`src/rtl/cp0_exception_if.sv`:
```
// cp0_exception_if
//   Bundles the memory-stage signals exchanged between the pipeline and the
//   CP0/exception unit. There is no valid/ready handshake: every input is
//   sampled on each rising clock edge, and every output is combinational from
//   the inputs and the current CP0 state in the same cycle.
//
//   master : pipeline side. It drives the exception flags, the PC, the MTC0
//            write and the MFC0 read address.
//   slave  : CP0 side. It drives the read data, the flush/redirect and the
//            register taps.
interface cp0_exception_if;
    logic [5:0]  int_i;
    logic [31:0] pc_i;
    logic        in_delayslot_i;
    logic [31:0] bad_addr_i;
    logic        adel_if_i;
    logic        ri_i;
    logic        ov_i;
    logic        syscall_i;
    logic        break_i;
    logic        adel_i;
    logic        ades_i;
    logic        eret_i;
    logic        cp0_we_i;
    logic [4:0]  cp0_waddr_i;
    logic [4:0]  cp0_raddr_i;
    logic [31:0] cp0_wdata_i;
    logic [31:0] cp0_rdata_o;
    logic        flush_o;
    logic [31:0] new_pc_o;
    logic [31:0] status_o;
    logic [31:0] cause_o;
    logic [31:0] epc_o;

    modport master (
        output int_i, pc_i, in_delayslot_i, bad_addr_i,
               adel_if_i, ri_i, ov_i, syscall_i, break_i, adel_i, ades_i, eret_i,
               cp0_we_i, cp0_waddr_i, cp0_raddr_i, cp0_wdata_i,
        input  cp0_rdata_o, flush_o, new_pc_o, status_o, cause_o, epc_o
    );

    modport slave (
        input  int_i, pc_i, in_delayslot_i, bad_addr_i,
               adel_if_i, ri_i, ov_i, syscall_i, break_i, adel_i, ades_i, eret_i,
               cp0_we_i, cp0_waddr_i, cp0_raddr_i, cp0_wdata_i,
        output cp0_rdata_o, flush_o, new_pc_o, status_o, cause_o, epc_o
    );
endinterface

```
`src/rtl/cp0_exception.sv`:
```
// cp0_exception
//   Coprocessor-0 register file (Status, Cause, EPC, BadVAddr, Count, Compare)
//   and the precise-exception unit for the memory stage of the 5-stage core.
//   It decides in the same cycle whether to flush IF..MEM and redirect fetch
//   either to EXC_VECTOR or to EPC (for ERET).
//
//   Ports:
//     clk  - clock
//     rst  - synchronous, active-high reset
//     bus  - cp0_exception_if.slave. It carries the interrupts, the PC and
//            delay-slot flag, the faulting address, the exception flags, the
//            MTC0/MFC0 access, the flush/new_pc redirect and the
//            status/cause/epc taps.
//
//   Build option:
//     CP0_TIMER_EN - when defined, Count/Compare and the timer interrupt
//                    (folded into IP7) are implemented. When undefined,
//                    Count and Compare read as 0 and ignore writes.
module cp0_exception #(
    parameter logic [31:0] EXC_VECTOR   = 32'hBFC0_0380,
    parameter logic [31:0] STATUS_RESET = 32'h0040_0000
) (
    input logic            clk,
    input logic            rst,
    cp0_exception_if.slave bus
);

    // Status bits that software may change: IM[15:8], EXL, IE.
    localparam logic [31:0] STATUS_WMASK = 32'h0000_FF03;

    logic [31:0] status;
    logic [31:0] cause;
    logic [31:0] epc;
    logic [31:0] badVAddr;
    logic [31:0] count;
    logic [31:0] compare;
    logic        timerPending;

    logic        intPending;
    logic        excTaken;
    logic [4:0]  excCode;
    logic        badWe;
    logic [31:0] badVal;
    logic        eretTaken;
    logic        mtc0En;

    assign intPending = status[0] & ~status[1] & (|(cause[15:8] & status[15:8]));

    // Fixed-priority exception select; the first match wins.
    always_comb begin
        excTaken = 1'b1;
        excCode  = 5'h00;
        badWe    = 1'b0;
        badVal   = 32'h0;
        if (intPending) begin
            excCode = 5'h00;
        end else if (bus.adel_if_i) begin
            excCode = 5'h04;
            badWe   = 1'b1;
            badVal  = bus.pc_i;
        end else if (bus.ri_i) begin
            excCode = 5'h0A;
        end else if (bus.ov_i) begin
            excCode = 5'h0C;
        end else if (bus.syscall_i) begin
            excCode = 5'h08;
        end else if (bus.break_i) begin
            excCode = 5'h09;
        end else if (bus.adel_i) begin
            excCode = 5'h04;
            badWe   = 1'b1;
            badVal  = bus.bad_addr_i;
        end else if (bus.ades_i) begin
            excCode = 5'h05;
            badWe   = 1'b1;
            badVal  = bus.bad_addr_i;
        end else begin
            excTaken = 1'b0;
        end
    end

    assign eretTaken = bus.eret_i & ~excTaken;
    // A redirect in this cycle discards the MTC0 of the same instruction.
    assign mtc0En    = bus.cp0_we_i & ~excTaken & ~eretTaken;

    assign bus.flush_o  = ~rst & (excTaken | eretTaken);
    assign bus.new_pc_o = excTaken ? EXC_VECTOR : epc;
    assign bus.status_o = status;
    assign bus.cause_o  = cause;
    assign bus.epc_o    = epc;

    always_comb begin
        bus.cp0_rdata_o = 32'h0;
        case (bus.cp0_raddr_i)
            5'd8:    bus.cp0_rdata_o = badVAddr;
            5'd9:    bus.cp0_rdata_o = count;
            5'd11:   bus.cp0_rdata_o = compare;
            5'd12:   bus.cp0_rdata_o = status;
            5'd13:   bus.cp0_rdata_o = cause;
            5'd14:   bus.cp0_rdata_o = epc;
            default: bus.cp0_rdata_o = 32'h0;
        endcase
    end

    always_ff @(posedge clk) begin
        if (rst) begin
            status   <= STATUS_RESET;
            cause    <= 32'h0;
            epc      <= 32'h0;
            badVAddr <= 32'h0;
        end else begin
            // The hardware interrupt lines (plus the timer on IP7) are re-sampled every cycle.
            cause[15:10] <= {bus.int_i[5] | timerPending, bus.int_i[4:0]};
            if (excTaken) begin
                // A nested exception (EXL already set) keeps the original EPC/BD.
                if (!status[1]) begin
                    epc       <= bus.in_delayslot_i ? (bus.pc_i - 32'd4) : bus.pc_i;
                    cause[31] <= bus.in_delayslot_i;
                end
                status[1]  <= 1'b1;
                cause[6:2] <= excCode;
                if (badWe) begin
                    badVAddr <= badVal;
                end
            end else if (eretTaken) begin
                status[1] <= 1'b0;
            end else if (mtc0En) begin
                case (bus.cp0_waddr_i)
                    5'd12:   status    <= (status & ~STATUS_WMASK) | (bus.cp0_wdata_i & STATUS_WMASK);
                    5'd13:   cause[9:8] <= bus.cp0_wdata_i[9:8];
                    5'd14:   epc       <= bus.cp0_wdata_i;
                    default: ;
                endcase
            end
        end
    end

`ifdef CP0_TIMER_EN
    // Count advances on every other edge; the toggle selects which edge.
    logic countToggle;

    always_ff @(posedge clk) begin
        if (rst) begin
            count        <= 32'h0;
            compare      <= 32'h0;
            timerPending <= 1'b0;
            countToggle  <= 1'b0;
        end else begin
            countToggle <= ~countToggle;
            if (mtc0En && bus.cp0_waddr_i == 5'd9) begin
                count <= bus.cp0_wdata_i;
            end else if (countToggle) begin
                count <= count + 32'd1;
            end
            // Writing Compare acknowledges the timer interrupt.
            if (mtc0En && bus.cp0_waddr_i == 5'd11) begin
                compare      <= bus.cp0_wdata_i;
                timerPending <= 1'b0;
            end else if (count == compare && compare != 32'h0) begin
                timerPending <= 1'b1;
            end
        end
    end
`else
    assign count        = 32'h0;
    assign compare      = 32'h0;
    assign timerPending = 1'b0;
`endif

endmodule

```
`src/flat_wrapper.sv`:
```
// flat-port wrapper written by rule: the top's interface ports become plain ports
module cp0_exception_flat 
#(
    parameter logic [31:0] EXC_VECTOR   = 32'hBFC0_0380,
    parameter logic [31:0] STATUS_RESET = 32'h0040_0000
)
  (clk, rst, bus_int_i, bus_pc_i, bus_in_delayslot_i, bus_bad_addr_i, bus_adel_if_i, bus_ri_i, bus_ov_i, bus_syscall_i, bus_break_i, bus_adel_i, bus_ades_i, bus_eret_i, bus_cp0_we_i, bus_cp0_waddr_i, bus_cp0_raddr_i, bus_cp0_wdata_i, bus_cp0_rdata_o, bus_flush_o, bus_new_pc_o, bus_status_o, bus_cause_o, bus_epc_o);
  cp0_exception_if bus_i ();
  input logic clk;
  input logic rst;
  input wire logic [$bits(bus_i.int_i)-1:0] bus_int_i;
  input wire logic [$bits(bus_i.pc_i)-1:0] bus_pc_i;
  input wire logic [$bits(bus_i.in_delayslot_i)-1:0] bus_in_delayslot_i;
  input wire logic [$bits(bus_i.bad_addr_i)-1:0] bus_bad_addr_i;
  input wire logic [$bits(bus_i.adel_if_i)-1:0] bus_adel_if_i;
  input wire logic [$bits(bus_i.ri_i)-1:0] bus_ri_i;
  input wire logic [$bits(bus_i.ov_i)-1:0] bus_ov_i;
  input wire logic [$bits(bus_i.syscall_i)-1:0] bus_syscall_i;
  input wire logic [$bits(bus_i.break_i)-1:0] bus_break_i;
  input wire logic [$bits(bus_i.adel_i)-1:0] bus_adel_i;
  input wire logic [$bits(bus_i.ades_i)-1:0] bus_ades_i;
  input wire logic [$bits(bus_i.eret_i)-1:0] bus_eret_i;
  input wire logic [$bits(bus_i.cp0_we_i)-1:0] bus_cp0_we_i;
  input wire logic [$bits(bus_i.cp0_waddr_i)-1:0] bus_cp0_waddr_i;
  input wire logic [$bits(bus_i.cp0_raddr_i)-1:0] bus_cp0_raddr_i;
  input wire logic [$bits(bus_i.cp0_wdata_i)-1:0] bus_cp0_wdata_i;
  output wire logic [$bits(bus_i.cp0_rdata_o)-1:0] bus_cp0_rdata_o;
  output wire logic [$bits(bus_i.flush_o)-1:0] bus_flush_o;
  output wire logic [$bits(bus_i.new_pc_o)-1:0] bus_new_pc_o;
  output wire logic [$bits(bus_i.status_o)-1:0] bus_status_o;
  output wire logic [$bits(bus_i.cause_o)-1:0] bus_cause_o;
  output wire logic [$bits(bus_i.epc_o)-1:0] bus_epc_o;
  assign bus_i.int_i = bus_int_i;
  assign bus_i.pc_i = bus_pc_i;
  assign bus_i.in_delayslot_i = bus_in_delayslot_i;
  assign bus_i.bad_addr_i = bus_bad_addr_i;
  assign bus_i.adel_if_i = bus_adel_if_i;
  assign bus_i.ri_i = bus_ri_i;
  assign bus_i.ov_i = bus_ov_i;
  assign bus_i.syscall_i = bus_syscall_i;
  assign bus_i.break_i = bus_break_i;
  assign bus_i.adel_i = bus_adel_i;
  assign bus_i.ades_i = bus_ades_i;
  assign bus_i.eret_i = bus_eret_i;
  assign bus_i.cp0_we_i = bus_cp0_we_i;
  assign bus_i.cp0_waddr_i = bus_cp0_waddr_i;
  assign bus_i.cp0_raddr_i = bus_cp0_raddr_i;
  assign bus_i.cp0_wdata_i = bus_cp0_wdata_i;
  assign bus_cp0_rdata_o = bus_i.cp0_rdata_o;
  assign bus_flush_o = bus_i.flush_o;
  assign bus_new_pc_o = bus_i.new_pc_o;
  assign bus_status_o = bus_i.status_o;
  assign bus_cause_o = bus_i.cause_o;
  assign bus_epc_o = bus_i.epc_o;
  cp0_exception #(.EXC_VECTOR(EXC_VECTOR), .STATUS_RESET(STATUS_RESET)) u_core (.clk(clk), .rst(rst), .bus(bus_i));
endmodule
```
`config.mk`:
```
export PLATFORM = asap7
export DESIGN_NAME = cp0_exception_flat
export DESIGN_NICKNAME = d
export VERILOG_FILES = /design/src/rtl/cp0_exception_if.sv /design/src/rtl/cp0_exception.sv /design/src/flat_wrapper.sv
export SDC_FILE = /design/constraint.sdc
export NUM_CORES = 1
export LEC_CHECK = 0
export BUFFER_PORTS_ARGS = -buffer_cell BUFx2_ASAP7_75t_R
export CORE_MARGIN = 1.2
export CORE_UTILIZATION = 46
export CORNER = TC
export CTS_CLUSTER_SIZE = 20
export DETAILED_ROUTE_END_ITERATION = 7
export PLACE_DENSITY = 0.77
export SETUP_SLACK_MARGIN = 20.0
export SLEW_MARGIN = 30
export SYNTH_ARGS = -nofsm -noshare
export SYNTH_HDL_FRONTEND = slang
export SYNTH_SLANG_ARGS = --single-unit
```
`constraint.sdc`:
```
# times in ps, capacitances in fF
create_clock -name clk -period 310 [get_ports clk]
set_input_delay 15.5 -clock clk [delete_from_list [all_inputs] [get_ports clk]]
set_output_delay 15.5 -clock clk [all_outputs]
set_load 10 [all_outputs]
```
==> results of run 1 <==
## area by class of cell
class                      count  share of cell area
multi-input combinational    487               0.413
timing repair buffer         434               0.308
sequential                    87               0.194
inverter                      86              0.0290
tap                          100              0.0223
clock buffer                  11              0.0137
tie                           41              0.0137
clock inverter                 5             0.00701
## how the worst max path moves through the flow
stage | endpoint | cells after the start | slack (ps)
after floorplan | u_core.bus.epc_o[21]$_SDFFE_PP0P_ | 8 | 3
after global placement | u_core.bus.epc_o[17]$_SDFFE_PP0P_ | 6 | 2
after detailed placement | u_core.bus.epc_o[17]$_SDFFE_PP0P_ | 6 | -2
after CTS | bus_new_pc_o[10] | 8 | -31
after global routing | bus_new_pc_o[16] | 8 | -47
final | bus_new_pc_o[10] | 8 | -35
## layout by cell type, fill, tap and decap left out, drive strengths merged, types with 3 or more instances in the layout
| cell type | n |
|---|---|
| AND2 | 72 |
| AND3 | 3 |
| AND4 | 5 |
| AND5 | 4 |
| AO21 | 44 |
| AO22 | 4 |
| AO221 | 3 |
| AO32 | 21 |
| BUF | 445 |
| DFFHQN | 87 |
| INV | 89 |
| NAND2 | 83 |
| NOR2 | 24 |
| OA21 | 17 |
| OA211 | 60 |
| OA22 | 16 |
| OA222 | 7 |
| OA31 | 3 |
| OAI21 | 3 |
| OAI22 | 20 |
| OR2 | 21 |
| OR3 | 30 |
| OR4 | 14 |
| OR5 | 8 |
| TIELO | 40 |
| XNOR2 | 6 |
| XOR2 | 14 |
## state kept, by name, indices dropped and copies added, names as in the netlist
name	count
u_core.bus.status_o	10
u_core.bus.cause_o	13
u_core.bus.epc_o	32
u_core.badVAddr	32
## what timing repair did
item,CTS,global route
hold endpoints to repair,85,0
cloned,10,8
resized for setup,144,45
endpoints found under the setup margin,74,109
setup buffers,9,11
pin swaps,10,23
hold buffers,109,0
## cell usage after synthesis, drive strengths merged (14+ instances only)
library cell / instances
AO21: 44
DFFHQN: 87
OA22: 16
AO32: 21
OR2: 21
OR3: 30
INV: 86
OA211: 60
BUF: 97
OAI22: 20
OA21: 17
OR4: 14
AND2: 72
XOR2: 14
NAND2: 83
NOR2: 24
## stage by stage
stage | std cells | total power [mW] | hold slack, ps
after floorplan | 796 | 0.575 | 21.5
after detailed placement | 1088 | 0.631 | 38.3
final | 1251 | 0.927 | 3.17
after global placement | 1088 | 0.630 | 38.6
after global routing | 1251 | 0.947 | 0.216
after CTS | 1232 | 0.909 | 1.27
## critical path, stage by stage, from the launching register on
cell      delay, ps
DFFHQNx1         62
OAI22x1          16
OR4x1            43
BUFx3            24
AOI21x1          14
BUFx6f           29
BUFx6f           25
AND2x4           20
BUFx4f           25
## cells by family (layout without fill, tap and decap cells)
| logic type | Yosys count | count (layout) | synth area share |
|---|---|---|---|
| other | 2 | 41 | 0.00100 |
| AND/OR/NAND/NOR | 266 | 266 | 0.275 |
| AO/OA/AOI/OAI | 199 | 201 | 0.270 |
| flip-flops | 87 | 87 | 0.290 |
| buffers and inverters | 183 | 536 | 0.127 |
| XOR/XNOR | 20 | 20 | 0.0369 |
## power groups by stage
stage / clock network, mW / registers (mW) / logic [mW]
after floorplan: 0 / 0.381 / 0.194
after global placement: 0 / 0.383 / 0.247
after detailed placement: 0 / 0.384 / 0.248
after CTS: 0.258 / 0.370 / 0.280
after global routing: 0.269 / 0.372 / 0.305
final: 0.259 / 0.371 / 0.297
## layer usage
metal | vias up | track usage | share of wire
M6 | 0 | 0 | 0
M3 | 884 | 0.256 | 0.46
M5 | 0 | 0.0441 | 0.056
M1 | 3310 | - | -
M4 | 183 | 0.0497 | 0.14
M7 | - | 0 | 0
M2 | 4623 | 0.297 | 0.34
==> results.py, run 1 <==
metrics = {
    "run_status": {
        "status": "complete, but fails checks",
        "violations": "negative setup slack",
    },
    "run": {
        "drv_cap": 0,
    },
    "worst_setup_path": {
        "end_kind": "primary output",
        "crit_arrival_ps": 330,
        "worst-path-max-fanout": 6,
        "rr_startpoint": "u_core.bus.cause_o[12]$_SDFF_PP0_",
        "worstPathRequired_ps": 295,
        "cp-start-kind": "flip-flop",
        "worstSetupStartpoint": "u_core.bus.cause_o[12]$_SDFF_PP0_",
        "r2r_end": "u_core.badVAddr[18]$_SDFFE_PP0P_",
        "worst_r2r_path_depth": 10,
        "rrSetupSlack_ps": -12,
        "crit_type": "flip-flop to primary output",
    },
    "power_and_ir_drop": {
        "power.switching_uw": 324,
        "intPower_uw": 603,
        "p_sw_frac": 0.349,
        "p_comb_frac": 0.320,
        "clkPwrFrac": 0.280,
        "seqPwrFrac": 0.401,
        "leakage_nw": 142,
        "vdd_drop_max_mv": 3.82,
        "cellPowerDensity_nw_per_um2": 7080,
    },
    "layout": {
        "multi_input_area_sq_um": 54.1,
        "final_area_sq_um": 131,
        "fin_util": 0.708,
        "ff_latch_area_sq_um": 25.4,
        "drive_above_1_share": 0.604,
        "num-nets-final": 1270,
        "antenna_cells": 0,
        "n_fill_cell": 880,
        "area_growth_pct": 49.9,
    },
    "grt": {
        "grt_max_degree": 38,
        "grt_pass1_vias": 8302,
        "grt_usage": 0.133,
        "gr-total-overflow": 0,
        "grt_first_pass_wirelength_mm": 4.43,
    },
    "cts": {
        "clkSinkCount": 87,
        "clk_latency_ps": 67,
        "cts_tree": "built",
        "clk_pin_slew_ps": 30,
        "clockRootBuffer": "BUFx4",
        "htree_levels": 3,
        "cts_made_buffers": 9,
        "cts_buffer_depth": 2,
    },
    "timing": {
        "hold_violations": 0,
        "relSlewSlack": 0.591,
        "setup-violations-final": 82,
        "rsz0062_at_grt": "true",
        "fmax_ghz": 2.90,
        "period_needed_ps": 345,
        "post-route-period-util": 1.11,
        "fin_skew_ps": 4.79,
        "timing.final.ws_setup_ps": -35.3,
        "setup_tns_ps": -1205,
        "worst_pin_slew_ps": 131,
        "slew_violations": 0,
    },
    "floorplan": {
        "die_area_sq_um": 262,
        "rows": 50,
        "io_pins": 285,
        "core-area_sq_um": 185,
        "start_util": 0.472,
        "die_y_um": 16.2,
        "die_w_um": 16.2,
    },
    "drt": {
        "drtIter0Drc": 188,
        "routed_wl_mm": 3.06,
        "wl_m4_um": 442,
        "m2Wirelength_mm": 1.05,
        "drc": 0,
        "first_pass_iters": 4,
        "m3RoutedLength_mm": 1.39,
        "drtAntennaViolNets": 0,
        "vias": 9000,
        "avgRoutedWirePerCell_um": 2.44,
        "vias_per_cell": 7.19,
    },
    "synth": {
        "netlist_top_cells_area": "DFFHQNx1 (29%), NAND2x1 (8.3%), OA211x2 (8.0%)",
        "yosysUniqueCellTypes": 35,
        "ys.flop_type": "DFFHQNx1",
        "synth_warnings": 1,
        "postSynthCellCount": 757,
        "synth_top_area_frac": 0.290,
        "syn_avg_cell_area_sq_um": 0.115,
        "yosysSeqAreaShare": 0.290,
        "ys_ff_latch": 87,
        "async_flop_share": 0,
        "yosysTopAreaCell": "DFFHQNx1",
        "synthesis.area_sq_um": 87.4,
    },
    "placement": {
        "gp_congestion": 0.578,
        "io_buffers": 243,
        "placed_area_sq_um": 109,
        "hpwl_mm": 1.96,
        "dpl_worst_slack_ps": -2.12,
    },
    "min_path": {
        "min_path_cells": 4,
        "holdCritStartpoint": "bus_pc_i[11]",
        "hold_path_class": "primary input to flip-flop",
        "holdPathEnd": "u_core.bus.epc_o[11]$_SDFFE_PP0P_",
    },
}
No activity file was read; power rests on OpenSTA's default activity.
==> run 2: changes to the inputs <==
- CORE_UTILIZATION: 46 -> 25
- PLACE_DENSITY: 0.77 -> 0.47
- REMOVE_ABC_BUFFERS: not set -> 1
==> run 2 against run 1 <==
  * The run still ends with negative setup slack unresolved
  * Combinational power rose by 4%
  * Sequential share of layout area is 0.79 points lower
  * Clock power down 14%
  * Clock skew is 1.9 ps higher
  * Critical path type unchanged
  * Highest routed layer unchanged
  * Critical endpoint is now bus_new_pc_o[15]
  * Fmax decreased by 2.5%
  * Final cell count rose by 5.7%
  * Global-route usage down 3.9 points
  * Largest cell class unchanged
  * Wire length up 18%
  * Setup slack got worse by 8.9 ps
  * Flip-flop and latch count did not move
  * Utilization fell by 31 points
  * Total power decreased by 2.7%
==> results.py, run 2 (synthesized netlist as in run 1, its figures left out) <==
metrics = {
    "cts": {
        "clk_pin_slew_ps": 35,
        "clkSinkCount": 87,
        "cts_buffer_depth": 2,
        "clockRootBuffer": "BUFx4",
        "clk_latency_ps": 70,
        "cts_tree": "built",
        "htree_levels": 3,
        "cts_made_buffers": 9,
    },
    "drt": {
        "first_pass_iters": 3,
        "wl_m4_um": 316,
        "vias": 9052,
        "highest_layer": "M5",
        "m2Wirelength_mm": 1.55,
        "routed_wl_mm": 3.62,
        "drtAntennaViolNets": 0,
        "m3RoutedLength_mm": 1.58,
        "drtIter0Drc": 121,
        "avgRoutedWirePerCell_um": 2.74,
        "drc": 0,
        "vias_per_cell": 6.85,
    },
    "placement": {
        "io_buffers": 243,
        "hpwl_mm": 2.40,
        "gp_congestion": 0.546,
    },
    "layout": {
        "final_common_cell": "BUFx2",
        "multi_input_area_sq_um": 54.3,
        "num-nets-final": 1305,
        "layout_common_cells": "BUFx2 (325), DFFHQNx1 (87), INVx1 (85)",
        "drive_above_1_share": 0.616,
        "area_growth_pct": 56.3,
        "n_fill_cell": 1800,
        "antenna_cells": 0,
        "ff_latch_area_sq_um": 25.4,
    },
    "worst_setup_path": {
        "crit_type": "flip-flop to primary output",
        "cp-start-kind": "flip-flop",
        "end_kind": "primary output",
        "worst-path-max-fanout": 8,
        "worstPathRequired_ps": 295,
        "worst_r2r_path_depth": 11,
        "crit_arrival_ps": 339,
    },
    "timing": {
        "post-route-period-util": 1.14,
        "setup-violations-final": 109,
        "fin_skew_ps": 6.69,
        "rsz0062_at_grt": "true",
        "timing.final.ws_setup_ps": -44.2,
        "relSlewSlack": 0.635,
        "slew_violations": 0,
        "hold_violations": 0,
        "worst_pin_slew_ps": 117,
        "fmax_ghz": 2.82,
        "period_needed_ps": 354,
        "fin_hold_ws_ps": 3.44,
    },
    "floorplan": {
        "die_y_um": 21.1,
        "die_w_um": 21.1,
        "die_area_sq_um": 445,
        "core-area_sq_um": 342,
        "start_util": 0.255,
        "rows": 68,
        "io_pins": 285,
    },
    "power_and_ir_drop": {
        "vdd_drop_max_mv": 2.22,
        "power.switching_uw": 346,
        "seqPwrFrac": 0.411,
        "clkPwrFrac": 0.247,
        "leakage_nw": 152,
        "intPower_uw": 556,
        "p_total_uw": 902,
        "p_comb_frac": 0.342,
        "p_sw_frac": 0.384,
        "cellPowerDensity_nw_per_um2": 6600,
    },
    "grt": {
        "grt_first_pass_wirelength_mm": 5.13,
        "grt_usage": 0.0932,
        "grt_pass1_vias": 8452,
        "grt_max_degree": 36,
        "gr-total-overflow": 0,
    },
    "run_status": {
        "violations": "negative setup slack",
        "status": "complete, but fails checks",
    },
    "min_path": {
        "hold_path_class": "primary input to flip-flop",
        "min_path_cells": 4,
    },
    "run": {
        "drv_cap": 0,
    },
}
-- run 2: cell type report --
type,count,area share
tap,136,0.0290
clock buffer,9,0.00672
multi-input combinational,489,0.397
inverter,86,0.0276
clock inverter,7,0.00790
tie,41,0.0131
sequential,87,0.186
timing repair buffer,467,0.332
-- run 2: worst max-delay path, cell delays in order (launching register included) --
cell	delay, ps
DFFHQNx1	63
OAI22x1	18
OR4x1	47
BUFx3	25
AOI21x1	17
BUFx6f	26
BUFx12f	21
AND2x4	24
BUFx12f	19
-- run 2: final timing paths --
| path | startpoint | end | slack (ps) |
|---|---|---|---|
| hold / removal | bus_pc_i[9] | u_core.bus.epc_o[9]$_SDFFE_PP0P_ | 3 |
| hold reg to reg | u_core.bus.epc_o[10]$_SDFFE_PP0P_ | u_core.bus.epc_o[10]$_SDFFE_PP0P_ | 80 |
| setup / recovery | u_core.bus.cause_o[12]$_SDFF_PP0_ | bus_new_pc_o[15] | -44 |
| setup reg to reg | u_core.bus.cause_o[12]$_SDFF_PP0_ | u_core.bus.epc_o[18]$_SDFFE_PP0P_ | -35 |
-- run 2: metrics by stage --
step	TNS [ps]	instances	instance area, sq um	setup slack (ps)	util
floorplan	-15703	699	81.8	-228	-
global placement	-178	1140	110	-11.5	0.321
detailed placement	-256	1140	110	-14.5	0.321
CTS	-2706	1310	132	-43.8	0.387
global route	-4132	1322	137	-60.0	0.399
finish	-2729	1322	137	-44.2	0.399
-- run 2: metal layers --
metal,track usage,vias to the layer above
M7,0,-
M6,0,0
M5,0.0282,0
M4,0.0317,155
M3,0.172,595
M2,0.223,4918
M1,-,3384
-- run 2: power by group through the flow --
stage / Sequential, mW / Clock, mW / Combinational (mW)
finish: 0.371 / 0.223 / 0.309
detailed placement: 0.383 / 0 / 0.254
global route: 0.373 / 0.235 / 0.320
floorplan: 0.380 / 0 / 0.175
CTS: 0.370 / 0.224 / 0.298
global placement: 0.383 / 0 / 0.254
-- run 2: repair_timing --
item | CTS | global route
hold buffers | 113 | 2
setup buffers | 22 | 8
setup endpoints to repair | 92 | 109
gates cloned | 19 | 2
pin swaps | 19 | 17
resized for setup | 196 | 51
endpoints found under the hold margin | 85 | 2
==> run 3: changes to the inputs <==
--- a/config.mk
+++ b/config.mk
@@ -7,2 +7,3 @@
 export LEC_CHECK = 0
+export ABC_AREA = 1
 export BUFFER_PORTS_ARGS = -buffer_cell BUFx2_ASAP7_75t_R
@@ -13,3 +14,3 @@
 export DETAILED_ROUTE_END_ITERATION = 7
-export PLACE_DENSITY = 0.47
+export PLACE_DENSITY = 0.45
 export REMOVE_ABC_BUFFERS = 1
==> constraint.sdc (replaced) <==
# times in ps, capacitances in fF
create_clock -name clk -period 310 [get_ports clk]
set_input_delay 31 -clock clk [delete_from_list [all_inputs] [get_ports clk]]
set_output_delay 31 -clock clk [all_outputs]
set_load 10 [all_outputs]
==> run 3 against run 2 <==
  * The run still ends with negative setup slack unresolved
  * Die area grew 9.9%
  * Via count is 0.56% lower
  * Fmax up 2.9%
  * Count of clock-buffer cells in the layout is 1 higher
  * Register-to-register slack better by 28 ps
  * Utilization fell by 4.2 points
  * Critical endpoint is now bus_new_pc_o[17]
==> results.py, run 3 <==
metrics = {
    "run_status": {
        "status": "complete, but fails checks",
        "violations": "negative setup slack",
    },
    "min_path": {
        "hold_path_class": "primary input to flip-flop",
        "holdCritStartpoint": "bus_ri_i",
    },
    "layout": {
        "n_fill_cell": 2014,
        "drive_above_1_share": 0.502,
        "layout_common_cells": "BUFx2 (298), INVx1 (138), OA21x2 (91)",
        "antenna_cells": 0,
        "fin_util": 0.357,
        "area_growth_pct": 40.4,
        "num-nets-final": 1365,
        "final_common_cell": "BUFx2",
    },
    "worst_setup_path": {
        "end_kind": "primary output",
        "rr_startpoint": "u_core.bus.cause_o[12]$_SDFF_PP0_",
        "worst-path-max-fanout": 23,
        "worstSetupStartpoint": "u_core.bus.cause_o[13]$_SDFF_PP0_",
        "crit_arrival_ps": 313,
        "worstPathRequired_ps": 279,
        "cp-start-kind": "flip-flop",
        "crit_type": "flip-flop to primary output",
    },
    "power_and_ir_drop": {
        "vdd_drop_max_mv": 1.97,
        "leakage_nw": 136,
        "cellPowerDensity_nw_per_um2": 6600,
    },
    "synth": {
        "netlist_top_cells_area": "DFFHQNx1 (26%), OA21x2 (9.6%), AOI21x1 (7.6%)",
        "synth_comb_area_leader": "compound AO/OA/AOI/OAI gates",
        "synth_warnings": 1,
        "yosysSeqAreaShare": 0.261,
        "synth_compound_area_frac": 0.346,
        "async_flop_share": 0,
        "ys_ff_latch": 87,
        "synthesis.area_sq_um": 97.1,
        "synth_top_area_frac": 0.261,
        "syn_avg_cell_area_sq_um": 0.111,
        "synthXorXnorAreaFrac": 0.0182,
        "synthAdderAreaFrac": 0,
        "synth_common_cells": "INVx1 (143), OA21x2 (91), DFFHQNx1 (87)",
        "yosysTopAreaCell": "DFFHQNx1",
        "postSynthCellCount": 877,
        "yosysUniqueCellTypes": 37,
        "yosysMostFrequentCell": "INVx1",
        "ys.flop_type": "DFFHQNx1",
        "yosys.area_share.simple": 0.232,
    },
    "floorplan": {
        "start_util": 0.254,
        "core-area_sq_um": 382,
        "die_w_um": 22.1,
        "die_area_sq_um": 489,
        "rows": 72,
        "die_y_um": 22.1,
        "io_pins": 285,
    },
    "placement": {
        "dpl_worst_slack_ps": 10.8,
        "io_buffers": 243,
        "hpwl_mm": 2.66,
        "gp_congestion": 0.544,
    },
    "cts": {
        "clk_pin_slew_ps": 29,
        "clockRootBuffer": "BUFx4",
        "htree_levels": 3,
        "clkSinkCount": 87,
        "cts_made_buffers": 9,
        "cts_tree": "built",
        "cts_buffer_depth": 2,
        "clk_latency_ps": 69,
    },
    "drt": {
        "drtAntennaViolNets": 0,
        "routed_wl_mm": 3.54,
        "drc": 0,
        "vias_per_cell": 6.48,
        "drtIter0Drc": 159,
        "first_pass_iters": 3,
        "avgRoutedWirePerCell_um": 2.55,
        "vias": 9001,
    },
    "timing": {
        "fin_hold_ws_ps": 6.54,
        "setup-violations-final": 63,
        "relSlewSlack": 0.614,
        "slew_violations": 0,
        "fin_skew_ps": 4.43,
        "post-route-period-util": 1.11,
        "hold_violations": 0,
        "timing.final.ws_setup_ps": -34.2,
        "rsz0062_at_grt": "true",
        "period_needed_ps": 344,
        "worst_pin_slew_ps": 124,
        "fmax_ghz": 2.91,
    },
    "grt": {
        "grt_pass1_vias": 8642,
        "grt_first_pass_wirelength_mm": 5.00,
        "gr-total-overflow": 0,
        "grt_max_degree": 33,
        "grt_usage": 0.0846,
    },
    "run": {
        "drv_cap": 0,
    },
}
==> run 3: changes by cell type in the layout (fill, tap and decap cells not counted), moves of 27 or more <==
cell     before  now
OAI21x1       3   45
AO22x1        1   31
NOR2x1       24   53
BUFx3        58   29
OA21x2       17   91
BUFx2       325  298
AOI21x1       2   63
OA211x2      60    1
INVx1        85  138
==> run 3: cells by family after synthesis <==
family | Yosys count
AND/OR/NAND/NOR | 238
other | 2
XOR/XNOR | 11
buffers and inverters | 237
AO/OA/AOI/OAI | 302
flip-flops | 87
==> run 3: final cells by class <==
| cell class | instances | area (sq um) | share of cell area |
|---|---|---|---|
| Inverter | 146 | 6.60 | 0.0484 |
| Tie cell | 41 | 1.79 | 0.0131 |
| Timing Repair Buffer | 402 | 37.3 | 0.273 |
| Multi-Input combinational cell | 554 | 59.6 | 0.437 |
| Clock inverter | 6 | 0.525 | 0.00385 |
| Tap cell | 144 | 4.20 | 0.0308 |
| Sequential cell | 87 | 25.4 | 0.186 |
| Clock buffer | 10 | 1.12 | 0.00823 |
==> run 3: repair_timing <==
action | CTS | global route
hold endpoints to repair | 81 | 2
resized for setup | 156 | 38
pin swaps | 15 | 26
hold buffers | 93 | 2
cloned | 2 | 5
setup endpoints to repair | 86 | 101
setup buffers | 17 | 7
==> run 3: layer usage <==
| layer | wire, um | track usage | vias up |
|---|---|---|---|
| M1 | - | - | 3502 |
| M3 | 1630 | 0.165 | 528 |
| M6 | 0 | 0 | 0 |
| M4 | 292 | 0.0293 | 173 |
| M2 | 1440 | 0.191 | 4798 |
| M5 | 175 | 0.0272 | 0 |
| M7 | 0 | 0 | - |
==> run 3: through the flow <==
stage	TNS, ps	total power [mW]	instances	instance area, sq um
after floorplan	-26370	0.590	825	91.5
after global placement	0	0.670	1248	118
after detailed placement	0	0.670	1248	118
after CTS	-1210	0.904	1376	133
after global routing	-2366	0.930	1390	136
final	-1076	0.901	1390	136
==> run 3: final timing paths <==
kind / to / slack [ps] / cells past startpoint
max: bus_new_pc_o[17] / -34 / 7
min: u_core.bus.cause_o[3]$_SDFFE_PP0P_ / 7 / 4
min reg2reg: u_core.bus.cause_o[3]$_SDFFE_PP0P_ / 58 / 1
max reg2reg: u_core.bus.epc_o[17]$_SDFFE_PP0P_ / -7 / 12
==> run 3: report_power, final <==
part	internal, mW	leakage (nW)	switching [mW]
Clock	0.0762	2.00	0.133
Sequential	0.351	19.7	0.00871
Combinational	0.128	114	0.204
Total	0.555	136	0.346
==> run 3: critical path: stages, from the launching register on <==
cell and delay (ps):
DFFHQNx1 63, OAI22x1 28, NOR2x1 17, NAND2x1 17, AOI21x1 18, BUFx10 35, AND2x2 30, BUFx4f 26
